$ cat src/rtl/multi_tick_divider_pkg.sv
// multi_tick_pkg: shared mode encoding and timebase defaults for the tick divider and its users
package multi_tick_pkg;
    typedef enum logic {
        MODE_PULSE  = 1'b0,
        MODE_TOGGLE = 1'b1
    } mode_e;
    localparam int CNT_W_DEF       = 26;
    localparam int DEFAULT_DIV_DEF = 50_000_000;
    function automatic int ch_w(input int n);
        return (n > 1) ? $clog2(n) : 1;
    endfunction
endpackage

$ cat src/rtl/multi_tick_divider_if.sv
// multi_tick_divider_if: control/config inputs and tick outputs of the multi-channel divider
interface multi_tick_divider_if
    import multi_tick_pkg::*;
#(
    parameter int NUM_CH = 4,
    parameter int CNT_W  = CNT_W_DEF
);
    localparam int CH_W = ch_w(NUM_CH);
    logic [NUM_CH-1:0] en;
    logic [NUM_CH-1:0] mode;
    logic              sync_clr;
    logic              cfg_we;
    logic [CH_W-1:0]   cfg_ch;
    logic [CNT_W-1:0]  cfg_div;
    logic [NUM_CH-1:0] pend;
    logic [NUM_CH-1:0] tick;
    logic [NUM_CH-1:0] wave;
    modport master (output en, mode, sync_clr, cfg_we, cfg_ch, cfg_div, input pend, tick, wave);
    modport slave  (input en, mode, sync_clr, cfg_we, cfg_ch, cfg_div, output pend, tick, wave);
endinterface

$ cat src/rtl/multi_tick_divider_tick_channel.sv
// tick_channel: one divider channel with glitch-free divisor apply at wrap, disable or sync clear
module tick_channel
    import multi_tick_pkg::*;
#(
    parameter int          CNT_W       = CNT_W_DEF,
    parameter int unsigned DEFAULT_DIV = DEFAULT_DIV_DEF
) (
    input  logic             clk,
    input  logic             rst,
    input  logic             i_en,
    input  logic             i_mode,
    input  logic             i_sync_clr,
    input  logic             i_we,
    input  logic [CNT_W-1:0] i_div,
    output logic             o_pend,
    output logic             o_tick,
    output logic             o_wave
);
    logic [CNT_W-1:0] r_cnt;
    logic [CNT_W-1:0] r_div_act;
    logic [CNT_W-1:0] r_div_pend;
    logic             r_pend;
    logic             r_tick;
    logic             r_wave;
    logic [CNT_W-1:0] w_d;
    logic             w_wrap;
    logic             w_run;
    logic             w_apply;
    assign w_d     = (r_div_act == '0) ? CNT_W'(1) : r_div_act;
    assign w_wrap  = r_cnt >= w_d - CNT_W'(1);
    assign w_run   = i_en && !i_sync_clr;
    assign w_apply = !w_run || w_wrap;
    always_ff @(posedge clk or posedge rst) begin
        if (rst) begin
            r_cnt      <= '0;
            r_div_act  <= CNT_W'(DEFAULT_DIV);
            r_div_pend <= CNT_W'(DEFAULT_DIV);
            r_pend     <= 1'b0;
            r_tick     <= 1'b0;
            r_wave     <= 1'b0;
        end else begin
            r_cnt      <= (w_run && !w_wrap) ? r_cnt + CNT_W'(1) : '0;
            r_tick     <= w_run && w_wrap;
            r_wave     <= w_run && (mode_e'(i_mode) == MODE_TOGGLE) && (r_wave ^ w_wrap);
            r_div_pend <= i_we ? i_div : r_div_pend;
            r_div_act  <= w_apply ? (i_we ? i_div : r_div_pend) : r_div_act;
            r_pend     <= !w_apply && (i_we || r_pend);
        end
    end
    assign o_pend = r_pend;
    assign o_tick = r_tick;
    assign o_wave = r_wave;
endmodule

$ cat src/rtl/multi_tick_divider.sv
// multi_tick_divider: N-channel programmable tick/clock-enable generator with shared sync clear
module multi_tick_divider
    import multi_tick_pkg::*;
#(
    parameter int          NUM_CH      = 4,
    parameter int          CNT_W       = CNT_W_DEF,
    parameter int unsigned DEFAULT_DIV = DEFAULT_DIV_DEF
) (
    input logic                 clk,
    input logic                 rst,
    multi_tick_divider_if.slave bus
);
    localparam int CH_W = ch_w(NUM_CH);
    logic [NUM_CH-1:0] w_pend;
    logic [NUM_CH-1:0] w_tick;
    logic [NUM_CH-1:0] w_wave;
    for (genvar c = 0; c < NUM_CH; c++) begin : g_ch
        tick_channel #(
            .CNT_W      (CNT_W),
            .DEFAULT_DIV(DEFAULT_DIV)
        ) u_ch (
            .clk       (clk),
            .rst       (rst),
            .i_en      (bus.en[c]),
            .i_mode    (bus.mode[c]),
            .i_sync_clr(bus.sync_clr),
            .i_we      (bus.cfg_we && (bus.cfg_ch == CH_W'(c))),
            .i_div     (bus.cfg_div),
            .o_pend    (w_pend[c]),
            .o_tick    (w_tick[c]),
            .o_wave    (w_wave[c])
        );
    end
    assign bus.pend = w_pend;
    assign bus.tick = w_tick;
    assign bus.wave = w_wave;
endmodule

$ cat src/flat_wrapper.sv
// flat-port wrapper written by rule: the top's interface ports become plain ports
module multi_tick_divider_flat import multi_tick_pkg::*;
#(
    parameter int          NUM_CH      = 4,
    parameter int          CNT_W       = CNT_W_DEF,
    parameter int unsigned DEFAULT_DIV = DEFAULT_DIV_DEF
)
  (clk, rst, bus_en, bus_mode, bus_sync_clr, bus_cfg_we, bus_cfg_ch, bus_cfg_div, bus_pend, bus_tick, bus_wave);
  multi_tick_divider_if #(.NUM_CH(NUM_CH), .CNT_W(CNT_W)) bus_i ();
  input logic clk;
  input logic rst;
  input wire logic [$bits(bus_i.en)-1:0] bus_en;
  input wire logic [$bits(bus_i.mode)-1:0] bus_mode;
  input wire logic [$bits(bus_i.sync_clr)-1:0] bus_sync_clr;
  input wire logic [$bits(bus_i.cfg_we)-1:0] bus_cfg_we;
  input wire logic [$bits(bus_i.cfg_ch)-1:0] bus_cfg_ch;
  input wire logic [$bits(bus_i.cfg_div)-1:0] bus_cfg_div;
  output wire logic [$bits(bus_i.pend)-1:0] bus_pend;
  output wire logic [$bits(bus_i.tick)-1:0] bus_tick;
  output wire logic [$bits(bus_i.wave)-1:0] bus_wave;
  assign bus_i.en = bus_en;
  assign bus_i.mode = bus_mode;
  assign bus_i.sync_clr = bus_sync_clr;
  assign bus_i.cfg_we = bus_cfg_we;
  assign bus_i.cfg_ch = bus_cfg_ch;
  assign bus_i.cfg_div = bus_cfg_div;
  assign bus_pend = bus_i.pend;
  assign bus_tick = bus_i.tick;
  assign bus_wave = bus_i.wave;
  multi_tick_divider #(.NUM_CH(NUM_CH), .CNT_W(CNT_W), .DEFAULT_DIV(DEFAULT_DIV)) u_core (.clk(clk), .rst(rst), .bus(bus_i));
endmodule
$ cat config.mk
export PLATFORM = ihp-sg13g2
export DESIGN_NAME = multi_tick_divider_flat
export DESIGN_NICKNAME = d
export VERILOG_FILES = /design/src/rtl/multi_tick_divider_pkg.sv /design/src/rtl/multi_tick_divider_if.sv /design/src/rtl/multi_tick_divider_tick_channel.sv /design/src/rtl/multi_tick_divider.sv /design/src/flat_wrapper.sv
export SDC_FILE = /design/constraint.sdc
export NUM_CORES = 1
export LEC_CHECK = 0
export BUFFER_PORTS_ARGS = -buffer_cell sg13g2_buf_2
export CAP_MARGIN = 20
export CORE_ASPECT_RATIO = 0.6
export CORE_MARGIN = 22
export CORE_UTILIZATION = 40
export CTS_CLUSTER_DIAMETER = 50
export DETAILED_ROUTE_END_ITERATION = 7
export SLEW_MARGIN = 10
export SYNTH_ARGS = -nofsm -noshare
export SYNTH_HDL_FRONTEND = slang
export SYNTH_SLANG_ARGS = --single-unit
$ cat constraint.sdc
create_clock -name clk -period 7.05 [get_ports clk]
set_clock_uncertainty 0.1 [all_clocks]
set_input_delay 1.41 -clock clk [delete_from_list [all_inputs] [get_ports clk]]
set_output_delay 1.41 -clock clk [all_outputs]
set_load 0.1 [all_outputs]
After elaboration in Yosys (flattened, before gate mapping)
Cells that the tools add are included.
{"block": "word_totals", "out_inout_bits": 12, "elab_cells": 109, "register_bits": 324, "in_bits": 40}
{"block": "classes", "order_cmp": 4, "n_mux": 12, "n_addsub": 8, "bitwise": 4, "n_eq_ne": 3, "reduce_logical": 54}
{"op": "$mux W26", "n": 12}
{"op": "$add A26 B1 Y26 const B", "n": 4}
{"op": "$ge A26 B26 Y1", "n": 4}
{"op": "$logic_not A26 Y1", "n": 4}
{"op": "$sub A26 B1 Y26 const B", "n": 4}
{"op": "$logic_and A1 B1 Y1", "n": 28}
{"op": "$logic_not A1 Y1", "n": 13}
{"op": "$logic_or A1 B1 Y1", "n": 8}
{"op": "$eq A2 B2 Y1 const B", "n": 2}
{"op": "$xor A1 B1 Y1", "n": 4}
{"op": "$eq A2 B1 Y1 const B", "n": 1}
{"op": "$logic_not A2 Y1", "n": 1}

Depth between registers and ports, before layout
Gate-level depths: netlist (run 1).
{"block": "logic_depth", "word_depth": 7, "ltp_mapped": 19, "mapped_depth_nobuf": 11}

Modules after synthesis
Synthesis (run 1) repeated with hierarchy kept, for this count alone.
{"block": "hier_totals", "hier_cells": 2158, "hier_area_um2": 36276.1}
{"module": "tick_channel", "area_each_um2": 9053.6, "instances": 4, "seq_area_each_um2": 3968.1, "cells_each": 538}
{"module": "multi_tick_divider", "area_each_um2": 61.7, "instances": 1, "seq_area_each_um2": 0.0, "cells_each": 6}

Worst setup path after synthesis (run 1)
No wires, ideal clock.
{"block": "synth_timing", "path_type": "input to register", "from": "input bus_cfg_we", "to": "register u_core.g_ch[0].u_ch.r_div_act[8]", "setup_ns": 0.119, "cell_stages": 7, "setup_slack_ns": 4.567, "t_required_ns": 6.831, "path_buffers": 2, "t_arrival_ns": 2.263, "cell_sequence": "nor2b_1 -> nor2b_1 -> buf_1 -> buf_1 -> mux2_1 -> a21oi_1 -> nor2_1"}
{"block": "synth_between", "elab_chain_len": 2}
{"element": "start: declaration", "line": "flat_wrapper.sv:15", "text": "input wire logic [$bits(bus_i.cfg_we)-1:0] bus_cfg_we;"}
{"element": "$logic_and A1 B1 Y1", "line": "multi_tick_divider.sv:27", "text": ".i_we (bus.cfg_we && (bus.cfg_ch == CH_W'(c))),"}
{"element": "$mux W26", "line": "multi_tick_divider_tick_channel.sv:46", "text": "r_div_act <= w_apply ? (i_we ? i_div : r_div_pend) : r_div_act;"}
{"element": "end signal: assignment", "line": "multi_tick_divider_tick_channel.sv:36", "text": "r_div_act <= CNT_W'(DEFAULT_DIV);"}
{"element": "end signal: assignment", "line": "multi_tick_divider_tick_channel.sv:46"}
{"element": "end: declaration", "line": "multi_tick_divider_tick_channel.sv:20", "text": "logic [CNT_W-1:0] r_div_act;"}
No other way between the ends.
A chain may end at the register's enable or synchronous reset.

Final worst setup path (run 1)
{"block": "layout_timing", "from": "register u_core.g_ch[0].u_ch.r_div_act[11]", "to": "register u_core.g_ch[0].u_ch.r_div_act[6]"}
{"block": "layout_between", "elab_chain_len": 5}
{"element": "$logic_not A26 Y1", "line": "multi_tick_divider_tick_channel.sv:29", "text": "assign w_d = (r_div_act == '0) ? CNT_W'(1) : r_div_act;"}
{"element": "$mux W26 *", "line": "multi_tick_divider_tick_channel.sv:29"}
{"element": "$sub A26 B1 Y26 *", "line": "multi_tick_divider_tick_channel.sv:30", "text": "assign w_wrap = r_cnt >= w_d - CNT_W'(1);"}
{"element": "$ge A26 B26 Y1 *", "line": "multi_tick_divider_tick_channel.sv:30"}
{"element": "$logic_or A1 B1 Y1 *", "line": "multi_tick_divider_tick_channel.sv:32", "text": "assign w_apply = !w_run || w_wrap;"}
Mark *: on every way between the ends. The rest lies on a longest branch, timed or not.

==> results.txt, run 1 <==
Fin. max-slew vios - 0
Library cells used by synthesis - 38
Unrepaired setup endpoints after global routing - no
Cell leakage power - 3640 nW
Crit Path Class - flip-flop to flip-flop
Register-to-register setup slack - 3.48 ns
Routing usage on Metal2 - 0.158
Worst VDD drop - 0.00441 V
IO Pins - 52
Row count - 62
Clock Latency Late Sink - 0.28 ns
Flops & latches, synth - 324
Cell-internal power - 4.22 mW
Dominant synthesized flop cell - dfrbpq_1
Critical path required time - 7.11 ns
Antenna Nets Post-Route - 0
Reg power frac - 0.551
TritonCTS Sinks - 324
CP arrival - 3.63 ns
Cell with the most instances after synthesis - dfrbpq_1
Initial antenna violation count - 0
HPWL after DPL - 55.5 mm
F_max - 0.280 GHz
GPL Wtd Cong - 0.495
Top Usage Layer GRT - Metal2
Final setup margin - 3.48 ns
Max_slew headroom - 0.730
Core area - 92600 um2
Metal3 usage - 0.139
# port buffers - 51
Worst Tran Pin Value - 0.678 ns
CTS H-tree depth - 3
Total gr overflow - 0
Avg Inst Size Synth - 16.0 um2
Final Net Count - 2284
Wire per inst - 31.9 um
Comb power frac - 0.103
DR pass1 iterations - 5
Post-Syn Area - 37500 um2
Final setup fails - 0
Via density per instance - 7.00
Metal4 Use GR - 0.000203
Via count - 15800
Cells after Synth - 2349
Synth Net Count - 2389
Synth cell count leaders - 324 x dfrbpq_1, 208 x nor2_1, 168 x nand2_1, 162 x o21ai_1, 156 x buf_1
Share of layout cells above drive strength 1 - 0.0753
Die area - 123000 um2
Post-layout min period - 3.57 ns
Hold Vio Cnt, Final - 0
Residual DRC - 0
Initial DRC Count - 907
Post-CTS Resized - 0
CTS max path bufs - 3
Startpoint Class - flip-flop
Number of synthesis warnings - 1
CTS clk-pin slew, worst paths - 0.03 ns
Switching share of power - 0.200
First-pass GRT wire length - 111 mm
Chip Width - 439 um
CTS buffer count - 54
Largest net degree at the start of global routing - 9
CTS tree - built
Layout area overhead - 0.740%
Crit path max fanout - 8
Psw - 1.05 mW
Tap Count - 0
Area leader, netlist - dfrbpq_1
Starting density of the core - 0.405
Dpl ws - 3.51 ns
Post-CTS setup buffer count - 0
Main area contributors after synthesis - dfrbpq_1 42%, mux2_1 7.5%, nor2_1 4.0%
Top cell type's share of synthesized area - 0.423
Clk Tree Root Cell - buf_16
Sequential area share after synthesis - 0.423
Max-fanout violation count - 0
Smallest hold slack - 0.195 ns
Fin Setup TNS - 0 ns
Hold Crit Class - flip-flop to flip-flop
Clock Power Share - 0.346
Ant diodes - 0
Via count of the first global-routing pass - 16200
Overall Global Routing Usage - 0.0740
Fillers - 5563
Crit end category - flip-flop
Final wirelength - 71.9 mm
Power density over the cells - 140 nW/um2
Cts hold-fix bufs - 0
Die H - 281 um
Fin crit share - 0.506
Maxcap violations - 0
Status - finished clean
power by group through the flow:
| stage | clock network [mW] | registers [mW] | logic [mW] |
|---|---|---|---|
| 2_1_floorplan | 0 | 2.83 | 0.579 |
| 3_3_place_gp | 0 | 2.92 | 0.518 |
| 3_5_place_dp | 0 | 2.92 | 0.536 |
| 4_1_cts | 1.83 | 2.91 | 0.540 |
| 5_1_grt | 1.90 | 2.93 | 0.601 |
| 6_report | 1.82 | 2.91 | 0.544 |
through the flow:
| stage | utilization | area [um2] | power [mW] | cells |
|---|---|---|---|---|
| after floorplan | - | 37500 | 3.41 | 2349 |
| after global placement | 0.378 | 35000 | 3.43 | 2188 |
| after global routing | 0.408 | 37800 | 5.43 | 2258 |
| after detailed placement | 0.378 | 35000 | 3.46 | 2188 |
| after CTS | 0.408 | 37800 | 5.28 | 2258 |
| final | 0.408 | 37800 | 5.27 | 2258 |
routing by layer:
layer	vias to the layer above	wire length (um)
Metal5	-	30
Metal4	6	2200
Metal3	430	37200
Metal2	7435	32500
Metal1	7932	-
worst paths after layout:
check / endpoint / cells after the start / from
min in group asynchronous: u_core.g_ch[3].u_ch.r_div_pend[2] / 2 / rst
setup reg to reg: u_core.g_ch[0].u_ch.r_div_act[6] / 14 / u_core.g_ch[0].u_ch.r_div_act[11]
max in group asynchronous: u_core.g_ch[2].u_ch.r_cnt[22] / 9 / rst
hold / removal: u_core.g_ch[2].u_ch.r_div_pend[15] / 2 / u_core.g_ch[2].u_ch.r_div_pend[15]
hold reg to reg: u_core.g_ch[2].u_ch.r_div_pend[15] / 2 / u_core.g_ch[2].u_ch.r_div_pend[15]
setup / recovery: u_core.g_ch[0].u_ch.r_div_act[6] / 14 / u_core.g_ch[0].u_ch.r_div_act[11]
final cells by class:
| cell class | count | area (um2) | share of cell area |
|---|---|---|---|
| Clock buffer | 60 | 2660 | 0.0703 |
| Clock inverter | 10 | 85.3 | 0.00226 |
| Inverter | 103 | 564 | 0.0149 |
| Multi-Input combinational cell | 1575 | 17100 | 0.454 |
| Sequential cell | 324 | 15900 | 0.420 |
| Timing Repair Buffer | 186 | 1440 | 0.0382 |
worst max-delay path: stages, from the launching register on:
cell	delay (ns)
dfrbpq_1	0.24
nand3b_1	0.31
nor4_1	0.63
nand4_1	0.28
and2_1	0.14
a221oi_1	0.16
and2_1	0.15
nand4_1	0.27
o21ai_1	0.21
nand2_1	0.21
buf_1	0.18
buf_1	0.21
buf_1	0.19
a21oi_1	0.11
nor2_1	0.06
cell usage in the layout (no fill, tap or decap), types with 24 or more instances in the layout:
master	n
a21o_1	34
buf_16	57
buf_1	135
buf_2	51
or3_1	24
o21ai_1	162
a21oi_1	122
inv_1	102
nand3_1	65
and4_1	26
dfrbpq_1	324
xnor2_1	100
or2_1	29
nor2b_1	37
nand2_1	168
a22oi_1	32
nor4_1	39
nand4_1	55
and2_1	46
xor2_1	38
nor2_1	208
nand2b_1	49
a221oi_1	40
nor3_1	42
mux2_1	155
registers in the layout (all words and copies together), names as in the netlist:
signal	flops
u_core.g_ch.u_ch.o_pend	4
u_core.g_ch.u_ch.o_tick	4
u_core.g_ch.u_ch.r_div_pend	104
u_core.g_ch.u_ch.r_div_act	104
u_core.g_ch.u_ch.o_wave	4
u_core.g_ch.u_ch.r_cnt	104
kinds of logic (layout without fill, tap and decap cells):
logic type | count (synthesis) | count (layout) | share of synthesized area
buf+inv | 450 | 359 | 0.119
xor+xnor | 138 | 138 | 0.0534
mux | 155 | 155 | 0.0750
simple gates | 889 | 889 | 0.223
compound gates | 393 | 393 | 0.106
flops | 324 | 324 | 0.423
Power figures use the tool's default switching activity.
==> run 2: changes to the inputs <==
==> constraint.sdc (replaced) <==
create_clock -name clk -period 3.2 [get_ports clk]
set_clock_uncertainty 0.1 [all_clocks]
set_input_delay 0.64 -clock clk [delete_from_list [all_inputs] [get_ports clk]]
set_output_delay 0.64 -clock clk [all_outputs]
set_load 0.1 [all_outputs]
==> results.txt, run 2 (synthesis gave the netlist of run 1 again) <==
Register-to-register setup slack - 0.25 ns (was 3.48 ns)
Worst path cell trace - nor4_2 -> nand3_1 -> or2_1 -> buf_1 -> nor3_2 -> mux2_1 -> mux2_1 -> and4_1 -> a221oi_1 -> a21oi_2 -> nand2_2 -> buf_4 -> buf_1 -> mux2_1 (was nand3b_1 -> nor4_1 -> nand4_1 -> and2_1 -> a221oi_1 -> and2_1 -> nand4_1 -> o21ai_1 -> nand2_1 -> buf_1 -> buf_1 -> buf_1 -> a21oi_1 -> nor2_1)
HPWL after DPL - 54.9 mm (was 55.5 mm)
Clock Latency Late Sink - 0.28 ns (about the same)
Regs by FF count - u_core.g_ch.u_ch.r_cnt: 104 flops, u_core.g_ch.u_ch.r_div_act: 104 flops, u_core.g_ch.u_ch.r_div_pend: 104 flops (unchanged)
Layout area overhead - 1.61% (was 0.740%)
TritonCTS Sinks - 324 (unchanged)
IO Pins - 52 (unchanged)
Fin crit share - 0.923 (was 0.506)
Startpoint Class - flip-flop (unchanged)
DR pass1 iterations - 6 (was 5)
Final Net Count - 2308 (was 2284)
Overall Global Routing Usage - 0.0732 (was 0.0740)
Fin. max-slew vios - 0 (unchanged)
Total gr overflow - 0 (unchanged)
Final Non-Filler Cells - 2281 (was 2258)
CP Buf/Inv Count - 3 (unchanged)
Final Power - 11.7 mW (was 5.27 mW)
Die H - 281 um (unchanged)
R2R cell count - 14 (unchanged)
Reg-to-Reg End - u_core.g_ch[2].u_ch.r_div_act[17] (was u_core.g_ch[0].u_ch.r_div_act[6])
Commonest non-fill, non-tap cell in the layout - dfrbpq_1 (unchanged)
F_max - 0.339 GHz (was 0.280 GHz)
Max incr delay on CP - 0.34 ns (was 0.63 ns)
Final setup fails - 0 (unchanged)
Top Usage Layer GRT - Metal2 (unchanged)
Hold Path Cell Cnt - 2 (unchanged)
Routing usage on Metal2 - 0.156 (was 0.158)
Hold Vio Cnt, Final - 0 (unchanged)
Initial DRC Count - 735 (was 907)
CP arrival - 3.01 ns (was 3.63 ns)
Crit path max fanout - 8 (unchanged)
# port buffers - 51 (unchanged)
CTS buffer count - 54 (unchanged)
Commonest non-fill, non-tap cells in the layout - 324 x dfrbpq_1, 207 x nor2_1, 168 x nand2_1, 162 x o21ai_1, 155 x mux2_1 (was 324 x dfrbpq_1, 208 x nor2_1, 168 x nand2_1, 162 x o21ai_1, 155 x mux2_1)
Delay-heaviest family, CP - simple AND/OR/NAND/NOR gates (unchanged)
WHS Endpoint - u_core.g_ch[2].u_ch.o_pend (was u_core.g_ch[2].u_ch.r_div_pend[15])
Inst Count DP - 2208 (was 2188)
Final wirelength - 71.2 mm (was 71.9 mm)
Via count of the first global-routing pass - 16000 (was 16200)
Wire per inst - 31.2 um (was 31.9 um)
Power density over the cells - 308 nW/um2 (was 140 nW/um2)
Initial antenna violation count - 0 (unchanged)
Antenna Nets Post-Route - 0 (unchanged)
Max_slew headroom - 0.818 (was 0.730)
First-pass GRT wire length - 110 mm (was 111 mm)
CTS H-tree depth - 3 (unchanged)
Starting density of the core - 0.405 (unchanged)
Via count - 15600 (was 15800)
Share of layout cells above drive strength 1 - 0.0833 (was 0.0753)
Smallest hold slack - 0.190 ns (was 0.195 ns)
CTS max path bufs - 3 (unchanged)
Critical path required time - 3.26 ns (was 7.11 ns)
Post-layout min period - 2.95 ns (was 3.57 ns)
Crit Path Class - flip-flop to flip-flop (unchanged)
Die area - 123000 um2 (unchanged)
Max-fanout violation count - 0 (unchanged)
Tap Count - 0 (unchanged)
Hold Startpoint - u_core.g_ch[2].u_ch.o_pend (was u_core.g_ch[2].u_ch.r_div_pend[15])
Worst VDD drop - 0.0170 V (was 0.00441 V)
Via density per instance - 6.85 (was 7.00)
Status - finished clean (unchanged)
Largest net degree at the start of global routing - 9 (unchanged)
CTS clk-pin slew, worst paths - 0.02 ns (was 0.03 ns)
Residual DRC - 0 (unchanged)
Fin Setup TNS - 0 ns (unchanged)
Metal3 usage - 0.138 (was 0.139)
Row count - 62 (unchanged)
Maxcap violations - 0 (unchanged)
Metal4 Use GR - 0.000135 (was 0.000203)
R2R Path Start - u_core.g_ch[2].u_ch.r_div_act[1] (was u_core.g_ch[0].u_ch.r_div_act[11])
Crit end category - flip-flop (unchanged)
Worst Tran Pin Value - 0.457 ns (was 0.678 ns)
Critical Path Slowest Stage Cell - nand3_1 (was nor4_1)
Hold Crit Class - flip-flop to flip-flop (unchanged)
GPL Wtd Cong - 0.486 (was 0.495)
Cell leakage power - 3630 nW (was 3640 nW)
Core area - 92600 um2 (unchanged)
Clk Tree Root Cell - buf_16 (unchanged)
CTS tree - built (unchanged)
Unrepaired setup endpoints after global routing - no (unchanged)
Cell mode on critical path - mux2_1 (was buf_1)
Ant diodes - 0 (unchanged)
Chip Width - 439 um (unchanged)
[run 2: cell count changes in the layout (fill, tap and decap cells not counted), sizes merged]
cell / previous run / this run
inv: 113 / 110
buf: 246 / 272
[run 2: area by class of cell]
cell class	count	area (um2)
clock buffers	62	2770
clock inverters	7	50.8
fillers	5552	54500
inverters	103	568
multi-input cells	1575	17200
flip-flops and latches	324	15900
repair buffers	210	1680
[run 2: how the worst max path moves through the flow]
stage	startpoint	end	slack [ns]	cells after the start
6_report	u_core.g_ch[2].u_ch.r_div_act[1]	u_core.g_ch[2].u_ch.r_div_act[17]	0.25	14
5_1_grt	u_core.g_ch[1].u_ch.r_div_act[21]	u_core.g_ch[1].u_ch.r_div_act[25]	0.02	14
4_1_cts	u_core.g_ch[1].u_ch.r_div_act[21]	u_core.g_ch[1].u_ch.r_div_act[25]	0.21	14
3_5_place_dp	u_core.g_ch[1].u_ch.r_div_act[21]	u_core.g_ch[1].u_ch.r_div_act[24]	0.23	14
3_3_place_gp	u_core.g_ch[1].u_ch.r_div_act[22]	u_core.g_ch[1].u_ch.r_div_act[24]	0.33	14
2_1_floorplan	rst	u_core.g_ch[0].u_ch.o_pend	0.84	1
[run 2: metrics by stage]
stage / utilization / cell area (um2) / setup slack, ns
after floorplan: - / 37500 / 0.843
after global placement: 0.380 / 35200 / 0.329
after detailed placement: 0.380 / 35200 / 0.226
after CTS: 0.411 / 38000 / 0.208
after global routing: 0.411 / 38100 / 0.0181
final: 0.411 / 38100 / 0.248
[run 2: layer usage]
metal / part of all wire / wire (um)
Metal5: 0.00060 / 43
Metal2: 0.46 / 32800
Metal4: 0.023 / 1610
Metal3: 0.52 / 36800
[run 2: worst register-to-register path: stages (launching register included)]
cell	delay [ns]
dfrbpq_1	0.22
nor4_2	0.23
nand3_1	0.34
or2_1	0.21
buf_1	0.17
nor3_2	0.21
mux2_1	0.22
mux2_1	0.12
and4_1	0.10
a221oi_1	0.15
a21oi_2	0.13
nand2_2	0.12
buf_4	0.15
buf_1	0.17
mux2_1	0.19
[run 2: what timing repair did]
action,CTS,global route
gates resized for setup,0,6
hold endpoints to repair,0,0
hold buffers,0,0
setup buffers,0,4
setup endpoints to repair,0,40
[run 2: report_power, final]
group          internal, mW  switching [mW]
logic                 0.536           0.694
registers              6.09           0.307
clock network          2.78            1.33
total                  9.40            2.33
==> run 3: changes to the inputs <==
--- a/config.mk
+++ b/config.mk
@@ -10,6 +10,7 @@
 export CORE_ASPECT_RATIO = 0.6
 export CORE_MARGIN = 22
 export CORE_UTILIZATION = 40
+export CTS_BUF_LIST = sg13g2_buf_2 sg13g2_buf_4 sg13g2_buf_8
 export CTS_CLUSTER_DIAMETER = 50
 export DETAILED_ROUTE_END_ITERATION = 7
 export SLEW_MARGIN = 10
==> results.txt, run 3 (synthesis gave the netlist of run 1 again) <==
Status - finished clean (unchanged)
CP arrival - 3.06 ns (was 3.01 ns)
CP Buf/Inv Count - 3 (unchanged)
Delay-heaviest family, CP - simple AND/OR/NAND/NOR gates (unchanged)
# port buffers - 51 (unchanged)
GPL Wtd Cong - 0.486 (unchanged)
DR pass1 iterations - 5 (was 6)
Power density over the cells - 275 nW/um2 (was 308 nW/um2)
Initial antenna violation count - 0 (unchanged)
Die area - 123000 um2 (unchanged)
Register-to-register setup slack - 0.24 ns (was 0.25 ns)
Cell leakage power - 3670 nW (was 3630 nW)
Residual DRC - 0 (unchanged)
Maxcap violations - 0 (unchanged)
Critical path required time - 3.29 ns (was 3.26 ns)
Dpl ws - 0.226 ns (unchanged)
Via count of the first global-routing pass - 16000 (about the same)
Post-route design area - 36800 um2 (was 38100 um2)
Top Usage Layer GRT - Metal2 (unchanged)
Starting density of the core - 0.405 (unchanged)
Multi-input logic area - 17200 um2 (unchanged)
Unrepaired setup endpoints after global routing - no (unchanged)
Clock Latency Late Sink - 0.32 ns (was 0.28 ns)
Final Net Count - 2308 (unchanged)
Layout area overhead - -1.96% (was 1.61%)
Max-fanout violation count - 0 (unchanged)
Smallest hold slack - 0.191 ns (was 0.190 ns)
Metal3 usage - 0.138 (about the same)
CTS H-tree depth - 3 (unchanged)
CTS max path bufs - 3 (unchanged)
Crit Path Class - flip-flop to flip-flop (unchanged)
Clk Tree Root Cell - buf_8 (was buf_16)
Commonest non-fill, non-tap cells in the layout - 324 x dfrbpq_1, 207 x nor2_1, 168 x nand2_1, 162 x o21ai_1, 155 x mux2_1 (unchanged)
Core area - 92600 um2 (unchanged)
Chip Width - 439 um (unchanged)
Max_slew headroom - 0.817 (was 0.818)
Die H - 281 um (unchanged)
CTS tree - built (unchanged)
Metal4 Use GR - 0.000542 (was 0.000135)
Final setup fails - 0 (unchanged)
Hold Crit Class - flip-flop to flip-flop (unchanged)
Register area - 15900 um2 (unchanged)
Startpoint Class - flip-flop (unchanged)
Fin crit share - 0.926 (was 0.923)
Final setup margin - 0.238 ns (was 0.248 ns)
Ant diodes - 0 (unchanged)
Fin. max-slew vios - 0 (unchanged)
Post-layout min period - 2.96 ns (was 2.95 ns)
Initial DRC Count - 709 (was 735)
Final Power - 10.1 mW (was 11.7 mW)
CTS clk-pin slew, worst paths - 0.03 ns (was 0.02 ns)
Largest net degree at the start of global routing - 9 (unchanged)
Worst VDD drop - 0.0102 V (was 0.0170 V)
Overall Global Routing Usage - 0.0731 (was 0.0732)
Placed Area - 35200 um2 (unchanged)
Total gr overflow - 0 (unchanged)
Crit path max fanout - 8 (unchanged)
Fin Setup TNS - 0 ns (unchanged)
TritonCTS Sinks - 324 (unchanged)
Worst path cell trace - nor4_2 -> nand3_1 -> or2_1 -> buf_1 -> nor3_2 -> mux2_1 -> mux2_1 -> and4_1 -> a221oi_1 -> a21oi_2 -> nand2_2 -> buf_4 -> buf_1 -> mux2_1 (unchanged)
Crit end category - flip-flop (unchanged)
Share of layout cells above drive strength 1 - 0.0833 (unchanged)
Tap Count - 0 (unchanged)
Antenna Nets Post-Route - 0 (unchanged)
Final wirelength - 70.9 mm (was 71.2 mm)
Critical Path Slowest Stage Cell - nand3_1 (unchanged)
Row count - 62 (unchanged)
HPWL after DPL - 54.9 mm (unchanged)
Via density per instance - 6.82 (was 6.85)
Cell mode on critical path - mux2_1 (unchanged)
Worst Tran Pin Value - 0.460 ns (was 0.457 ns)
Commonest non-fill, non-tap cell in the layout - dfrbpq_1 (unchanged)
CTS buffer count - 54 (unchanged)
Wire per inst - 31.1 um (was 31.2 um)
F_max - 0.338 GHz (was 0.339 GHz)
Fillers - 5659 (was 5552)
Hold Vio Cnt, Final - 0 (unchanged)
Via count - 15500 (was 15600)
Routing usage on Metal2 - 0.154 (was 0.156)
Max incr delay on CP - 0.34 ns (about the same)
IO Pins - 52 (unchanged)
First-pass GRT wire length - 110 mm (about the same)
Regs by FF count - u_core.g_ch.u_ch.r_cnt: 104 flops, u_core.g_ch.u_ch.r_div_act: 104 flops, u_core.g_ch.u_ch.r_div_pend: 104 flops (unchanged)
run 3: cell count changes in the layout (fill, tap and decap cells not counted):
cell	delta
inv_8	+1
buf_16	-60
inv_4	+2
buf_8	+57
run 3: report_power, final:
part | internal, mW | switching, mW
clock | 1.38 | 1.10
combinational | 0.536 | 0.694
sequential | 6.07 | 0.307
run 3: worst min-delay path, stage by stage, from the launching register on:
cell	delay (ns)
dfrbpq_1	0.18
inv_1	0.03
a21oi_1	0.05
run 3: layout make-up:
class | count | share of cell area
inverter | 103 | 0.0155
sequential | 324 | 0.432
multi-input combinational | 1575 | 0.467
clock buffer | 59 | 0.0379
timing repair buffer | 210 | 0.0457
clock inverter | 10 | 0.00247
run 3: repair_timing:
action,4_1_cts,5_1_grt
resized for setup,0,6
setup endpoints to repair,0,41
hold buffers,0,0
setup buffers,0,4
run 3: final timing paths:
check,start,endpoint,cells after the start
max,u_core.g_ch[2].u_ch.r_div_act[1],u_core.g_ch[2].u_ch.r_div_act[17],14
min,u_core.g_ch[2].u_ch.o_pend,u_core.g_ch[2].u_ch.o_pend,2
max reg2reg,u_core.g_ch[2].u_ch.r_div_act[1],u_core.g_ch[2].u_ch.r_div_act[17],14
min reg2reg,u_core.g_ch[2].u_ch.o_pend,u_core.g_ch[2].u_ch.o_pend,2
max in group asynchronous,rst,u_core.g_ch[3].u_ch.o_wave,6
min in group asynchronous,rst,u_core.g_ch[3].u_ch.r_div_pend[1],3
run 3: through the flow:
step	cells	utilization
after floorplan	2349	-
after global placement	2208	0.380
after detailed placement	2208	0.380
after CTS	2277	0.397
after global routing	2281	0.397
final	2281	0.397
run 3: per-layer routing:
layer / up-vias / wire [um]
Metal5: - / 0
Metal4: 0 / 1670
Metal3: 356 / 36900
Metal2: 7193 / 32400
Metal1: 7999 / -
